**src/rtl/tpu_result_reader.sv**
```systemverilog
// tpu_result_reader: streams C-buffer accumulator words out as row-major 32-bit elements.
// Optional RESULT_SAT8_EN clamps each lane to int8 range before it leaves the block.
module tpu_result_reader #(
    parameter int LANES  = 4,
    parameter int ADDR_W = 16
) (
    input  logic                  clk,
    input  logic                  rst,
    input  logic                  start,
    input  logic [8:0]            M,
    input  logic [8:0]            N,
    output logic                  busy,
    output logic                  done,
    output logic                  C_wr_en,
    output logic [ADDR_W-1:0]     C_index,
    output logic [32*LANES-1:0]   C_data_in,
    input  logic [32*LANES-1:0]   C_data_out,
    output logic                  out_valid,
    input  logic                  out_ready,
    output logic [31:0]           out_data,
    output logic                  out_last
);
    localparam int LW = (LANES > 1) ? $clog2(LANES) : 1;
    localparam logic [2:0] IDLE    = 3'd0;
    localparam logic [2:0] ISSUE   = 3'd1;
    localparam logic [2:0] CAPTURE = 3'd2;
    localparam logic [2:0] EMIT    = 3'd3;
    localparam logic [2:0] FINISH  = 3'd4;

    logic [2:0]          r_state;
    logic [8:0]          r_m_tot;
    logic [8:0]          r_n_tot;
    logic [8:0]          r_m;
    logic [9:0]          r_col;
    logic [ADDR_W-1:0]   r_base;
    logic [LW-1:0]       r_lane;
    logic [32*LANES-1:0] r_word;
    logic                r_done;

    logic [31:0] w_lanes [LANES];
    logic [31:0] w_lane_raw;
    logic [31:0] w_lane_out;
    logic [9:0]  w_col;
    logic        w_row_end;
    logic        w_word_end;
    logic        w_final;
    logic        w_hs;

    // Lane 0 sits in the most significant 32 bits of the word.
    for (genvar i = 0; i < LANES; i++) begin : g_lane
        assign w_lanes[i] = r_word[32*(LANES-1-i) +: 32];
    end

    assign w_lane_raw = w_lanes[r_lane];
    assign w_col      = r_col + 10'(r_lane);
    assign w_row_end  = w_col == 10'(r_n_tot) - 10'd1;
    assign w_word_end = (r_lane == LW'(LANES - 1)) || w_row_end;
    assign w_final    = w_row_end && (r_m == r_m_tot - 9'd1);
    assign w_hs       = out_valid && out_ready;

`ifdef RESULT_SAT8_EN
    assign w_lane_out = ($signed(w_lane_raw) > 32'sd127)  ? 32'd127 :
                        ($signed(w_lane_raw) < -32'sd128) ? 32'hFFFF_FF80 : w_lane_raw;
`else
    assign w_lane_out = w_lane_raw;
`endif

    assign C_wr_en   = 1'b0;
    assign C_data_in = '0;
    assign C_index   = (r_state == ISSUE) ? r_base + ADDR_W'(r_m) : '0;
    assign busy      = r_state != IDLE;
    assign done      = r_done;
    assign out_valid = r_state == EMIT;
    assign out_data  = out_valid ? w_lane_out : 32'd0;
    assign out_last  = out_valid && w_final;

    always_ff @(posedge clk or posedge rst) begin
        if (rst) begin
            r_state <= IDLE;
            r_m_tot <= '0;
            r_n_tot <= '0;
            r_m     <= '0;
            r_col   <= '0;
            r_base  <= '0;
            r_lane  <= '0;
            r_word  <= '0;
            r_done  <= 1'b0;
        end else begin
            r_done <= r_state == FINISH;
            case (r_state)
                IDLE: if (start) begin
                    r_m_tot <= M;
                    r_n_tot <= N;
                    r_m     <= '0;
                    r_col   <= '0;
                    r_base  <= '0;
                    r_state <= (M == 9'd0 || N == 9'd0) ? FINISH : ISSUE;
                end
                ISSUE: r_state <= CAPTURE;
                CAPTURE: begin
                    r_word  <= C_data_out;
                    r_lane  <= '0;
                    r_state <= EMIT;
                end
                EMIT: if (w_hs) begin
                    if (!w_word_end) begin
                        r_lane <= r_lane + LW'(1);
                    end else if (w_final) begin
                        r_state <= FINISH;
                    end else if (w_row_end) begin
                        r_m     <= r_m + 9'd1;
                        r_col   <= '0;
                        r_base  <= '0;
                        r_state <= ISSUE;
                    end else begin
                        r_col   <= r_col + 10'(LANES);
                        r_base  <= r_base + ADDR_W'(r_m_tot);
                        r_state <= ISSUE;
                    end
                end
                FINISH: r_state <= IDLE;
                default: r_state <= IDLE;
            endcase
        end
    end
endmodule

```
**config.mk**
```make
export PLATFORM = asap7
export DESIGN_NAME = tpu_result_reader
export DESIGN_NICKNAME = d
export VERILOG_FILES = /design/src/rtl/tpu_result_reader.sv
export SDC_FILE = /design/constraint.sdc
export NUM_CORES = 1
export LEC_CHECK = 0
export BUFFER_PORTS_ARGS = -buffer_cell BUFx2_ASAP7_75t_R
export CAP_MARGIN = 0
export CORE_MARGIN = 1
export CORE_UTILIZATION = 60
export CORNER = BC
export DETAILED_ROUTE_END_ITERATION = 10
export GPL_ROUTABILITY_DRIVEN = 1
export HOLD_SLACK_MARGIN = 10.0
export PLACE_DENSITY = 0.88
export SLEW_MARGIN = 10
export SYNTH_ARGS = -nofsm -noshare
export SYNTH_HDL_FRONTEND = slang
export SYNTH_SLANG_ARGS = --single-unit
```
**constraint.sdc**
```tcl
# times in ps, capacitances in fF
create_clock -name clk -period 1255 [get_ports clk]
set_clock_uncertainty 5 [all_clocks]
set_input_delay 251 -clock clk [delete_from_list [all_inputs] [get_ports clk]]
set_output_delay 251 -clock clk [all_outputs]
set_load 10 [all_outputs]
```
* Word level (Yosys, flattened, before mapping) *
Cells that the tools add are included.

operators by class
  add/sub/neg operators = 8
  magnitude comparators = 1
  eq/ne operators = 13
  muxes and demuxes = 32
  bitwise logic cells = 1
  reductions and logical operators = 16

operators by type and width
  kind                   count
  $mux 16                6
  $mux 32                3
  $bmux 32 s2            1
  $mux 10                5
  $mux 9                 5
  $add 16x9->16          2
  $pmux 16 s2            1
  $pmux 10 s2            1
  $logic_not 9->1        2
  $pmux 9 s2             1
  $mux 3                 5
  $pmux 3 s4             1
  $add 10x2->10          1
  $add 10x3->10 const B  1
  $eq 10x10->1           1
  $sub 9x1->10 const B   1
  $add 9x1->9 const B    1
  $eq 9x9->1             1
  $sub 9x1->9 const B    1
  $eq 3x2->1 const B     2
  $ne 2x1->1 const B     3
  $ne 2x2->1 const B     3
  $reduce_and 3->1       2
  $reduce_and 6->1       1
  15 further kinds       20

storage, ports and cells
  bits in registers = 187

* Depth between registers and ports, before layout *
Gate-level depths: netlist of run 1.

  depth after elaboration = 7
  gate-level depth with buffers = 12

* Worst setup path before layout of run 1 *
Ideal clock, no wire load.

  kind = register to output
  start point = reg r_m[0]
  end point = out C_index[15]
  arrival = 302.5 ps
  data required time = 999.0 ps
  slack = 696.5 ps
  stages on the path, launching flop included = 13
  buffers on the path = 2
  cells stage by stage = DFFASRHQNx1 BUFx2 OR2x2 FAx1 INVx1 FAx1 MAJx2 AO221x1 OA211x2 NOR2x1 BUFx2 OAI21x1 AND3x1

between the ends
  cells in the longest elaborated chain, start to end = 2

ends and longest elaborated chain
  item                    RTL line  text
  start, declared         33        logic [8:0] r_m;
  start signal, assigned  111       r_m <= r_m + 9'd1;
  $add 16x9->16           70        assign C_index = (r_state == ISSUE) ? r_base + ADDR_W'(r_m) : '0;
  $mux 16                 70
  end, declared           15        output logic [ADDR_W-1:0] C_index,

Every way passes these cells.

* Worst setup path after layout of run 1 *
  start point = reg r_m[0]
  end point = out C_index[9]

Same word-level chain as after synthesis.

==> impl_metrics.env, run 1 <==
export IMPL_grt_pass1_wl_um=6150
export IMPL_cts_sinks=185
export IMPL_tns_ps=0
export IMPL_synthToLayoutAreaGrowth_pct=12.7
export IMPL_maximum_fanout_count_along_the_critical_path=13
export IMPL_tightest_slew_ps=269
export IMPL_synthesis_area_um2=177
export IMPL_max_freq_mhz=1510
export IMPL_postRouteWirelength_um=3990
export IMPL_post_cts_setup_buffers=0
export IMPL_stdcell_area_um2=200
export IMPL_num_rows=63
export IMPL_critPathKind="reg2out"
export IMPL_synth_yosys_warnings=1
export IMPL_clk_insertion_delay_late_ps=66
export IMPL_timing_critical_path_to_type="primary output"
export IMPL_power_internal_uw=951
export IMPL_final_common_cell="BUFx2"
export IMPL_p_clk_share_pct=11.4
export IMPL_clock_tree_buffer_depth=2
export IMPL_drt_vias_per_instance=7.40
export IMPL_p_seq_share_pct=28.7
export IMPL_cts_resized_gates=0
export IMPL_yosysSeqAreaShare_pct=39.5
export IMPL_synth_async_reset_ratio_pct=100
export IMPL_post_synth_inst_count=1335
export IMPL_finished_core_util_pct=68.7
export IMPL_timing_max_slew_rel_slack_pct=15.8
export IMPL_grt_usage_pct=12.9
export IMPL_layout_cells_most_common_list="BUFx2 (201), OA21x2 (189), DFFASRHQNx1 (185), TIEHIx1 (185), NAND2x1 (154)"
export IMPL_port_buffers=201
export IMPL_first_global_vias=12196
export IMPL_num_vias=13179
export IMPL_route_detailed_wl_per_inst_um=2.24
export IMPL_initial_utilization_pct=60.9
export IMPL_power_total_mw=1.70
export IMPL_worstSetupStartpointType="register"
export IMPL_drcViolationCount=0
export IMPL_hp_class="reg2reg"
export IMPL_top_level_ports=331
export IMPL_htree_num_levels=4
export IMPL_final_nets=1796
export IMPL_chipHeight_um=19.2
export IMPL_clock_root_buffer="BUFx4"
export IMPL_power_combinational_fraction_pct=59.9
export IMPL_total_switching_power_uw=753
export IMPL_worst_ep_arrival_time_ps=408
export IMPL_detailed_place_hpwl_um=2840
export IMPL_report_final_setup_viol=0
export IMPL_worstRegToRegCells=7
export IMPL_fp_dieW_um=19.2
export IMPL_worstHoldPathCells=2
export IMPL_placed_cell_area_um2=193
export IMPL_initial_drc_count=361
export IMPL_max_cap_violations=0
export IMPL_grt_most_used_layer="M2"
export IMPL_grt_m2_usage_pct=29.4
export IMPL_pins_over_their_slew_limit=0
export IMPL_groute_layer_m4_usage_pct=5.59
export IMPL_fin_hold_ws_ps=43.5
export IMPL_synth_area_per_cell_um2=0.133
export IMPL_final_hold_violation_count=0
export IMPL_clkTransAtPathRegs_ps=16
export IMPL_switching_part_of_the_total_pct=44.2
export IMPL_top_reg_cell_synth="DFFASRHQNx1"
export IMPL_tritoncts="done"
export IMPL_layout_drive_gt1_share_pct=37.9
export IMPL_synth_seq_cells=185
export IMPL_worstPathRequired_ps=999
export IMPL_antennaDiodeCount=0
export IMPL_distinct_cells_synth=43
export IMPL_layout_filler_cells=1488
export IMPL_core_um2=291
export IMPL_period_share_pct=52.9
export IMPL_vdd_ir_drop_max_mv=3.98
export IMPL_drt_pass1_iter_count=4
export IMPL_hold_buffer_count_at_cts=0
export IMPL_run_status="completed"
export IMPL_rsz0062_at_grt="false"
export IMPL_power_static_leakage_nw=98.9
export IMPL_globalplace_congestion=0.582
export IMPL_route_antenna_remaining_nets=0
export IMPL_largest_net_degree_at_the_start_of_global_routing=112
export IMPL_grt_util_m3_pct=24.5
export IMPL_die_area_um2=368
export IMPL_power_density_nw_per_um2=8520
export IMPL_cts_inserted_buffers=17
export IMPL_layout_min_cycle_time_ps=664
export IMPL_gr_total_overflow=0
[state kept, by name, summed over array words and instances, names as in the netlist]
signal	cells
done	1
r_base	16
r_col	8
r_lane	2
r_m	9
r_m_tot	9
r_n_tot	9
r_state	3
r_word	128
[synth_stat cells (all sizes together), types with 10 or more instances]
master / n / share of area [%]
AND2: 22 / 1.1
AND3: 16 / 0.79
AND4: 10 / 0.59
AND5: 10 / 0.66
AO21: 30 / 1.5
AO221: 24 / 2.1
AO32: 13 / 0.85
AOI21: 13 / 0.85
BUF: 232 / 9.7
DFFASRHQN: 185 / 40
INV: 120 / 3.0
MAJ: 14 / 1.0
NAND2: 154 / 7.6
NOR2: 20 / 0.99
OA21: 189 / 11
OA211: 79 / 5.2
OR2: 17 / 0.84
OR3: 87 / 4.3
XNOR2: 27 / 2.4
XOR2: 18 / 1.6
[cells by family (layout without fill, tap and decap cells)]
kind of cell,Yosys count,count (layout),synth area share (%)
compound gates,379,379,23.9
xor+xnor,45,45,4.08
fa+ha+maj,19,19,1.61
buf+inv,352,359,12.7
flops,185,185,39.5
other cells,2,314,0.0493
simple gates,353,353,18.1
[critical path: stages, from the launching register on]
cell and delay (ps):
DFFASRHQNx1 70, OR2x2 26, FAx1 13, INVx1 14
FAx1 24, MAJx2 28, AO221x1 28, OA211x2 30
NOR2x1 36, XNOR2x2 31, AND2x2 14, BUFx2 25
[through the flow]
step / std cells / setup slack [ps]
2_1_floorplan: 1647 / 650
5_1_grt: 1780 / 575
6_report: 1780 / 591
3_5_place_dp: 1748 / 661
3_3_place_gp: 1747 / 664
4_1_cts: 1780 / 589
[metal layers]
| layer | wire (um) | vias up |
|---|---|---|
| M7 | 0 | - |
| M6 | 0 | 0 |
| M5 | 222 | 0 |
| M4 | 693 | 209 |
| M3 | 1830 | 1266 |
| M2 | 1240 | 7005 |
| M1 | - | 4699 |
[final cells by class]
class | count | area (um^2) | area share, %
Inverter | 120 | 5.29 | 2.65
Timing Repair Buffer | 207 | 15.4 | 7.71
Clock buffer | 19 | 3.78 | 1.89
Sequential cell | 185 | 70.1 | 35.1
Multi-Input combinational cell | 796 | 84.7 | 42.4
Tap cell | 126 | 3.67 | 1.84
Tie cell | 314 | 13.7 | 6.87
Clock inverter | 13 | 3.18 | 1.59
[power by group through the flow]
stage | registers, mW | clock network (mW) | logic (mW)
floorplan | 0.452 | 0 | 0.945
global placement | 0.491 | 0 | 0.998
detailed placement | 0.494 | 0 | 1.01
CTS | 0.489 | 0.195 | 1.01
global route | 0.496 | 0.202 | 1.05
finish | 0.490 | 0.195 | 1.02
[final timing paths]
kind | startpoint | to | slack, ps
worst max-delay path | r_m[0]$_DFFE_PP0P_ | C_index[9] | 591
min in group asynchronous | rst | r_word[24]$_DFFE_PP0P_ | 190
worst min register to register | r_word[64]$_DFFE_PP0P_ | r_word[64]$_DFFE_PP0P_ | 44
worst max register to register | r_state[2]$_DFFE_PP0P_ | r_base[0]$_DFFE_PP0P_ | 795
max in group asynchronous | rst | r_word[38]$_DFFE_PP0P_ | 869
worst min-delay path | r_word[64]$_DFFE_PP0P_ | r_word[64]$_DFFE_PP0P_ | 44
Note: power is estimated with default switching activity, not from simulation.
==> run 2: changes to the inputs <==
--- a/config.mk
+++ b/config.mk
@@ -5,15 +5,16 @@
 export SDC_FILE = /design/constraint.sdc
 export NUM_CORES = 1
 export LEC_CHECK = 0
+export ABC_AREA = 1
 export BUFFER_PORTS_ARGS = -buffer_cell BUFx2_ASAP7_75t_R
 export CAP_MARGIN = 0
 export CORE_MARGIN = 1
-export CORE_UTILIZATION = 60
+export CORE_UTILIZATION = 51
 export CORNER = BC
 export DETAILED_ROUTE_END_ITERATION = 10
 export GPL_ROUTABILITY_DRIVEN = 1
 export HOLD_SLACK_MARGIN = 10.0
-export PLACE_DENSITY = 0.88
+export PLACE_DENSITY = 0.8
 export SLEW_MARGIN = 10
 export SYNTH_ARGS = -nofsm -noshare
 export SYNTH_HDL_FRONTEND = slang
==> constraint.sdc (replaced) <==
# times in ps, capacitances in fF
create_clock -name clk -period 560 [get_ports clk]
set_clock_uncertainty 5 [all_clocks]
set_input_delay 112 -clock clk [delete_from_list [all_inputs] [get_ports clk]]
set_output_delay 112 -clock clk [all_outputs]
set_load 10 [all_outputs]
==> run 2 against run 1 <==
Non-clock buffer count increased by 10. Critical endpoint is now C_index[13]. Critical path type unchanged. Cell area increased by 5.3%. Core utilization decreased by 10 points. Largest cell class unchanged. Sequential share of layout area decreased by 1.8 points. Hold slack improved by 2.2 ps. Count of clock-buffer cells in the layout decreased by 1. Register-to-register slack got worse by 630 ps. Flip-flop and latch count unchanged.
==> impl_metrics.env, run 2 <==
export IMPL_chipHeight_um=21.1
export IMPL_hp_class="reg2reg"
export IMPL_worstSetupStartpointType="register"
export IMPL_pins_over_their_slew_limit=0
export IMPL_route_antenna_remaining_nets=0
export IMPL_clock_tree_buffer_depth=2
export IMPL_drt_vias_per_instance=6.85
export IMPL_post_route_worst_setup_slack_ps=31.4
export IMPL_layout_cells_most_common_list="AO21x1 (282), NOR2x1 (202), BUFx2 (201), DFFASRHQNx1 (185), TIEHIx1 (185)"
export IMPL_num_rows=70
export IMPL_yosysSeqAreaShare_pct=37.5
export IMPL_vdd_ir_drop_max_mv=4.19
export IMPL_globalplace_congestion=0.575
export IMPL_layout_min_cycle_time_ps=529
export IMPL_total_switching_power_mw=1.61
export IMPL_synthToLayoutAreaGrowth_pct=12.7
export IMPL_synth_top_area_cell="DFFASRHQNx1"
export IMPL_synth_yosys_warnings=1
export IMPL_tightest_slew_ps=234
export IMPL_layout_filler_cells=1870
export IMPL_worst_r2r_endpoint="r_base[0]$_DFFE_PP0P_"
export IMPL_setup_worst_path_start="r_base[0]$_DFFE_PP0P_"
export IMPL_power_internal_mw=1.72
export IMPL_synth_async_reset_ratio_pct=100
export IMPL_synthesis_area_um2=187
export IMPL_clkTransAtPathRegs_ps=14
export IMPL_worst_ep_arrival_time_ps=412
export IMPL_synthDominantCellAreaShare_pct=37.5
export IMPL_grt_usage_pct=10.5
export IMPL_yosysMostFrequentCell="AO21x1"
export IMPL_final_hold_violation_count=0
export IMPL_first_global_vias=12314
export IMPL_die_area_um2=447
export IMPL_clock_root_buffer="BUFx4"
export IMPL_synthTopCellsByCount="AO21x1 (282), BUFx2 (203), NOR2x1 (202), DFFASRHQNx1 (185), INVx1 (93)"
export IMPL_max_freq_mhz=1890
export IMPL_tns_ps=0
export IMPL_fp_dieW_um=21.1
export IMPL_largest_registers="r_word (128), r_base (16)"
export IMPL_largest_reg_flops=128
export IMPL_timing_rr_start="r_n_tot[0]$_DFFE_PP0P_"
export IMPL_port_buffers=201
export IMPL_critPathSlowestCell="DFFASRHQNx1"
export IMPL_power_static_leakage_nw=102
export IMPL_postRouteWirelength_um=3890
export IMPL_final_nets=1902
export IMPL_post_place_ws_ps=83.8
export IMPL_core_um2=360
export IMPL_run_status="completed"
export IMPL_rsz0062_at_grt="false"
export IMPL_p_seq_share_pct=29.0
export IMPL_timing_critical_path_to_type="primary output"
export IMPL_report_final_setup_viol=0
export IMPL_worst_r2r_setup_slack_ps=161
export IMPL_worstPathRequired_ps=443
export IMPL_switching_part_of_the_total_pct=48.4
export IMPL_power_combinational_fraction_pct=58.2
export IMPL_post_synth_inst_count=1421
export IMPL_power_density_nw_per_um2=15800
export IMPL_cts_sinks=185
export IMPL_timing_max_slew_rel_slack_pct=26.9
export IMPL_critPathCapture="C_index[13]"
export IMPL_cp_slowest_stage_delay_ps=54
export IMPL_gr_total_overflow=0
export IMPL_antennaDiodeCount=0
export IMPL_htree_num_levels=4
export IMPL_top_reg_cell_synth="DFFASRHQNx1"
export IMPL_period_share_pct=94.4
export IMPL_drcViolationCount=0
export IMPL_initial_utilization_pct=51.9
export IMPL_clk_insertion_delay_late_ps=66
export IMPL_maximum_fanout_count_along_the_critical_path=4
export IMPL_largest_register="r_word"
export IMPL_grt_pass1_wl_um=6170
export IMPL_detailed_place_hpwl_um=2850
export IMPL_final_common_cell="AO21x1"
export IMPL_tritoncts="done"
export IMPL_drt_pass1_iter_count=4
export IMPL_crit_path_frequent_cell="NAND2x1"
export IMPL_synth_area_per_cell_um2=0.131
export IMPL_p_clk_share_pct=12.8
export IMPL_worstRegToRegCells=13
export IMPL_synth_top_cells_by_area="DFFASRHQNx1 (38%), AO21x1 (13%), NOR2x1 (9.5%), BUFx2 (7.9%), NAND3x1 (4.4%)"
export IMPL_crit_chain="INVx1, NAND2x1, FAx1, INVx1, FAx1, MAJx2, AO21x1, INVx1, AO21x1, NAND2x1, NAND3x1, NAND2x1, NAND2x1, OR2x2, AND2x2, BUFx2"
export IMPL_synth_seq_cells=185
export IMPL_worstHoldPathCells=1
export IMPL_distinct_cells_synth=37
export IMPL_largest_net_degree_at_the_start_of_global_routing=86
export IMPL_num_vias=13010
export IMPL_layout_drive_gt1_share_pct=21.3
export IMPL_initial_drc_count=305
export IMPL_cts_inserted_buffers=17
export IMPL_top_level_ports=331
export IMPL_route_detailed_wl_per_inst_um=2.05
export IMPL_max_cap_violations=0
export IMPL_critPathKind="reg2out"
==> run 2: area by class of cell <==
type	count	area, um^2	share of cell area, %
clock buffer	18	3.54	1.68
clock inverter	14	3.03	1.44
inverter	97	4.46	2.12
multi-input combinational	915	95.2	45.2
sequential	185	70.1	33.3
tap	140	4.08	1.94
tie	314	13.7	6.53
timing repair buffer	217	16.3	7.74
==> run 2: per-stage QoR <==
stage	instances	hold WS [ps]	utilization [%]	area [um^2]	power (mW)
floorplan	1733	44.0	-	200	2.70
global placement	1866	46.0	56.5	204	2.89
detailed placement	1866	46.8	56.5	204	2.90
CTS	1898	44.6	58.4	210	3.33
global route	1900	46.3	58.4	210	3.43
finish	1900	45.7	58.4	210	3.33
==> run 2: metal layers <==
metal,up-vias,global-route usage [%],share of wire (%),wire [um]
M7,-,0,0,0
M6,0,0,0,0
M5,0,4.10,5.6,217
M4,249,3.62,12,475
M3,973,21.3,49,1910
M2,6965,22.7,33,1290
M1,4823,-,-,-
==> run 2: timing repair <==
| item | 4_1_cts | 5_1_grt |
|---|---|---|
| resized for setup | 0 | 0 |
| hold buffers | 0 | 0 |
| setup buffers | 0 | 2 |
| setup endpoints to repair | 0 | 3 |
==> run 2: cells by family (layout without fill, tap and decap cells) <==
kind of cell | count (synthesis) | in the layout | synth area share [%]
buf+inv | 319 | 346 | 11.5
other cells | 2 | 314 | 0.0468
simple gates | 429 | 429 | 23.7
compound gates | 434 | 434 | 22.7
fa+ha+maj | 9 | 9 | 0.827
flops | 185 | 185 | 37.5
xor+xnor | 43 | 43 | 3.69
==> run 2: power groups by stage <==
stage / Sequential (mW) / Combinational (mW) / Clock, mW
global route: 0.979 / 2.01 / 0.446
finish: 0.965 / 1.94 / 0.428
CTS: 0.967 / 1.93 / 0.432
floorplan: 0.939 / 1.76 / 0
global placement: 0.972 / 1.91 / 0
detailed placement: 0.977 / 1.93 / 0
==> run 2: how the worst min path moves through the flow <==
| stage | start | endpoint | slack (ps) |
|---|---|---|---|
| floorplan | r_n_tot[8]$_DFFE_PP0P_ | r_n_tot[8]$_DFFE_PP0P_ | 44 |
| global placement | r_n_tot[8]$_DFFE_PP0P_ | r_n_tot[8]$_DFFE_PP0P_ | 46 |
| detailed placement | r_n_tot[8]$_DFFE_PP0P_ | r_n_tot[8]$_DFFE_PP0P_ | 47 |
| CTS | r_state[0]$_DFFE_PP0P_ | done$_DFF_PP0_ | 45 |
| global route | C_data_out[11] | r_word[11]$_DFFE_PP0P_ | 46 |
| finish | r_state[0]$_DFFE_PP0P_ | done$_DFF_PP0_ | 46 |
==> run 2: worst max-delay path, delay by kind of cell (launching register included) <==
kind,cells,cell delay (ps)
buf+inv,4,69
compound gates,2,33
flops,1,54
fa+ha+maj,3,78
simple gates,7,110
==> run 3: changes to the inputs <==
--- a/config.mk
+++ b/config.mk
@@ -9,12 +9,11 @@
 export BUFFER_PORTS_ARGS = -buffer_cell BUFx2_ASAP7_75t_R
 export CAP_MARGIN = 0
 export CORE_MARGIN = 1
-export CORE_UTILIZATION = 51
+export CORE_UTILIZATION = 25
 export CORNER = BC
 export DETAILED_ROUTE_END_ITERATION = 10
 export GPL_ROUTABILITY_DRIVEN = 1
 export HOLD_SLACK_MARGIN = 10.0
-export PLACE_DENSITY = 0.8
 export SLEW_MARGIN = 10
 export SYNTH_ARGS = -nofsm -noshare
 export SYNTH_HDL_FRONTEND = slang
==> run 3 against run 2 <==
Highest routed layer unchanged. Total power grew 4.7%. Critical path type unchanged. Largest cell class unchanged. Critical path depth did not move. Count of clock-buffer cells in the layout unchanged. Core utilization is 29 points lower. Critical endpoint unchanged.
==> impl_metrics.env, run 3 (same netlist as run 2, synthesis figures left out) <==
export IMPL_worstPathRequired_ps=443
export IMPL_max_cap_violations=0
export IMPL_critPathSlowestCell="DFFASRHQNx1"
export IMPL_fp_dieW_um=29.3
export IMPL_initial_drc_count=303
export IMPL_vdd_ir_drop_max_mv=3.90
export IMPL_htree_num_levels=4
export IMPL_rsz0062_at_grt="false"
export IMPL_clock_tree_buffer_depth=2
export IMPL_drt_pass1_iter_count=3
export IMPL_final_common_cell="AO21x1"
export IMPL_report_final_setup_viol=0
export IMPL_worst_ep_arrival_time_ps=415
export IMPL_drcViolationCount=0
export IMPL_clock_root_buffer="BUFx8"
export IMPL_route_antenna_remaining_nets=0
export IMPL_hp_class="reg2reg"
export IMPL_final_nets=1907
export IMPL_grt_pass1_wl_um=6950
export IMPL_layout_min_cycle_time_ps=532
export IMPL_cp_slowest_stage_delay_ps=57
export IMPL_critPathKind="reg2out"
export IMPL_hold_buffer_count_at_cts=0
export IMPL_route_detailed_wl_per_inst_um=2.30
export IMPL_clk_insertion_delay_late_ps=64
export IMPL_tritoncts="done"
export IMPL_grt_usage_pct=6.51
export IMPL_chipHeight_um=29.3
export IMPL_timing_max_slew_rel_slack_pct=29.3
export IMPL_largest_reg_flops=128
export IMPL_worstPathBufferInverterCount=4
export IMPL_clkTransAtPathRegs_ps=12
export IMPL_power_density_nw_per_um2=16100
export IMPL_core_um2=736
export IMPL_first_global_vias=12263
export IMPL_worstSetupStartpointType="register"
export IMPL_crit_chain="INVx1, NAND2x1, FAx1, INVx1, FAx1, MAJx2, AO21x1, INVx1, AO21x1, NAND2x1, NAND3x1, NAND2x1, NAND2x1, OR2x2, AND2x2, BUFx2"
export IMPL_initial_utilization_pct=25.4
export IMPL_largest_net_degree_at_the_start_of_global_routing=74
export IMPL_tightest_slew_ps=226
export IMPL_crit_path_frequent_cell="NAND2x1"
export IMPL_tns_ps=0
export IMPL_postRouteWirelength_um=4630
export IMPL_power_static_leakage_nw=104
export IMPL_top_level_ports=331
export IMPL_die_area_um2=861
export IMPL_layout_drive_gt1_share_pct=21.6
export IMPL_largest_registers="r_word (128), r_base (16)"
export IMPL_synthToLayoutAreaGrowth_pct=15.9
export IMPL_port_buffers=201
export IMPL_cts_sinks=185
export IMPL_globalplace_congestion=0.551
export IMPL_num_rows=100
export IMPL_run_status="completed"
export IMPL_num_vias=13105
export IMPL_largest_register="r_word"
export IMPL_finished_core_util_pct=29.4
export IMPL_drt_vias_per_instance=6.50
export IMPL_maximum_fanout_count_along_the_critical_path=6
export IMPL_antennaDiodeCount=0
export IMPL_pins_over_their_slew_limit=0
export IMPL_detailed_place_hpwl_um=3430
export IMPL_cts_inserted_buffers=17
export IMPL_max_freq_mhz=1880
export IMPL_timing_critical_path_to_type="primary output"
export IMPL_final_hold_violation_count=0
export IMPL_worst_path_dominant_cell_family="simple AND/OR/NAND/NOR gates"
export IMPL_period_share_pct=95.1
export IMPL_gr_total_overflow=0
export IMPL_layout_cells_most_common_list="AO21x1 (282), NOR2x1 (202), BUFx2 (201), DFFASRHQNx1 (185), TIEHIx1 (185)"
==> run 3: cell count changes in the layout (fill, tap and decap cells not counted), sizes merged <==
cell,before,now
CKINVDC,7,9
INV,104,102
BUF,235,240
==> run 3: per-stage QoR <==
stage / hold slack [ps] / total power, mW / instances / instance area, um^2 / setup WS, ps
finish: 47.5 / 3.49 / 2016 / 216 / 27.6
global route: 46.2 / 3.61 / 2016 / 216 / 7.20
CTS: 41.4 / 3.50 / 2011 / 216 / 9.59
detailed placement: 47.0 / 2.93 / 1979 / 207 / 86.2
global placement: 47.0 / 2.92 / 1979 / 207 / 88.4
floorplan: 44.0 / 2.70 / 1733 / 200 / 93.9
==> run 3: layer usage <==
layer  GRT usage, %  wire length, um
M7                0                0
M6                0                0
M5             1.92              171
M4             3.31              565
M3             12.2             2130
M2             14.6             1770
==> run 3: tightest hold or removal path: cells and delay by family, from the launching register on <==
family | cells | cell delay (ps)
DFF | 1 | 41
AOI/OAI and AO/OA | 1 | 13
and+or+nand+nor | 1 | 10
==> run 3: path summary, 6_finish.rpt <==
path | from | to | slack (ps) | cells after the start
max | r_m[0]$_DFFE_PP0P_ | C_index[13] | 28 | 16
min | r_word[37]$_DFFE_PP0P_ | r_word[37]$_DFFE_PP0P_ | 48 | 2
max reg2reg | r_m_tot[1]$_DFFE_PP0P_ | r_base[3]$_DFFE_PP0P_ | 153 | 11
min reg2reg | r_word[37]$_DFFE_PP0P_ | r_word[37]$_DFFE_PP0P_ | 48 | 2
max in group asynchronous | rst | r_word[123]$_DFFE_PP0P_ | 374 | 3
min in group asynchronous | rst | r_word[127]$_DFFE_PP0P_ | 61 | 2
==> run 3: layout make-up <==
cell class / count / area, um^2
flip-flops and latches: 185 / 70.1
inverters: 97 / 4.48
tie cells: 314 / 13.7
fillers: 3433 / 520
multi-input cells: 915 / 95.2
clock inverters: 14 / 3.51
clock buffers: 18 / 5.48
well taps: 251 / 7.32
repair buffers: 222 / 16.6
==> run 3: timing repair <==
item	in CTS	in global routing
setup endpoints to repair	0	1
gates resized for setup	0	0
endpoints found under the hold margin	0	0
setup buffers	0	5
==> run 3: where the power goes <==
group          total (mW)  internal (mW)  switching (mW)
combinational        1.96          0.741            1.22
sequential          0.963          0.772           0.191
clock               0.566          0.307           0.259
total                3.49           1.82            1.67
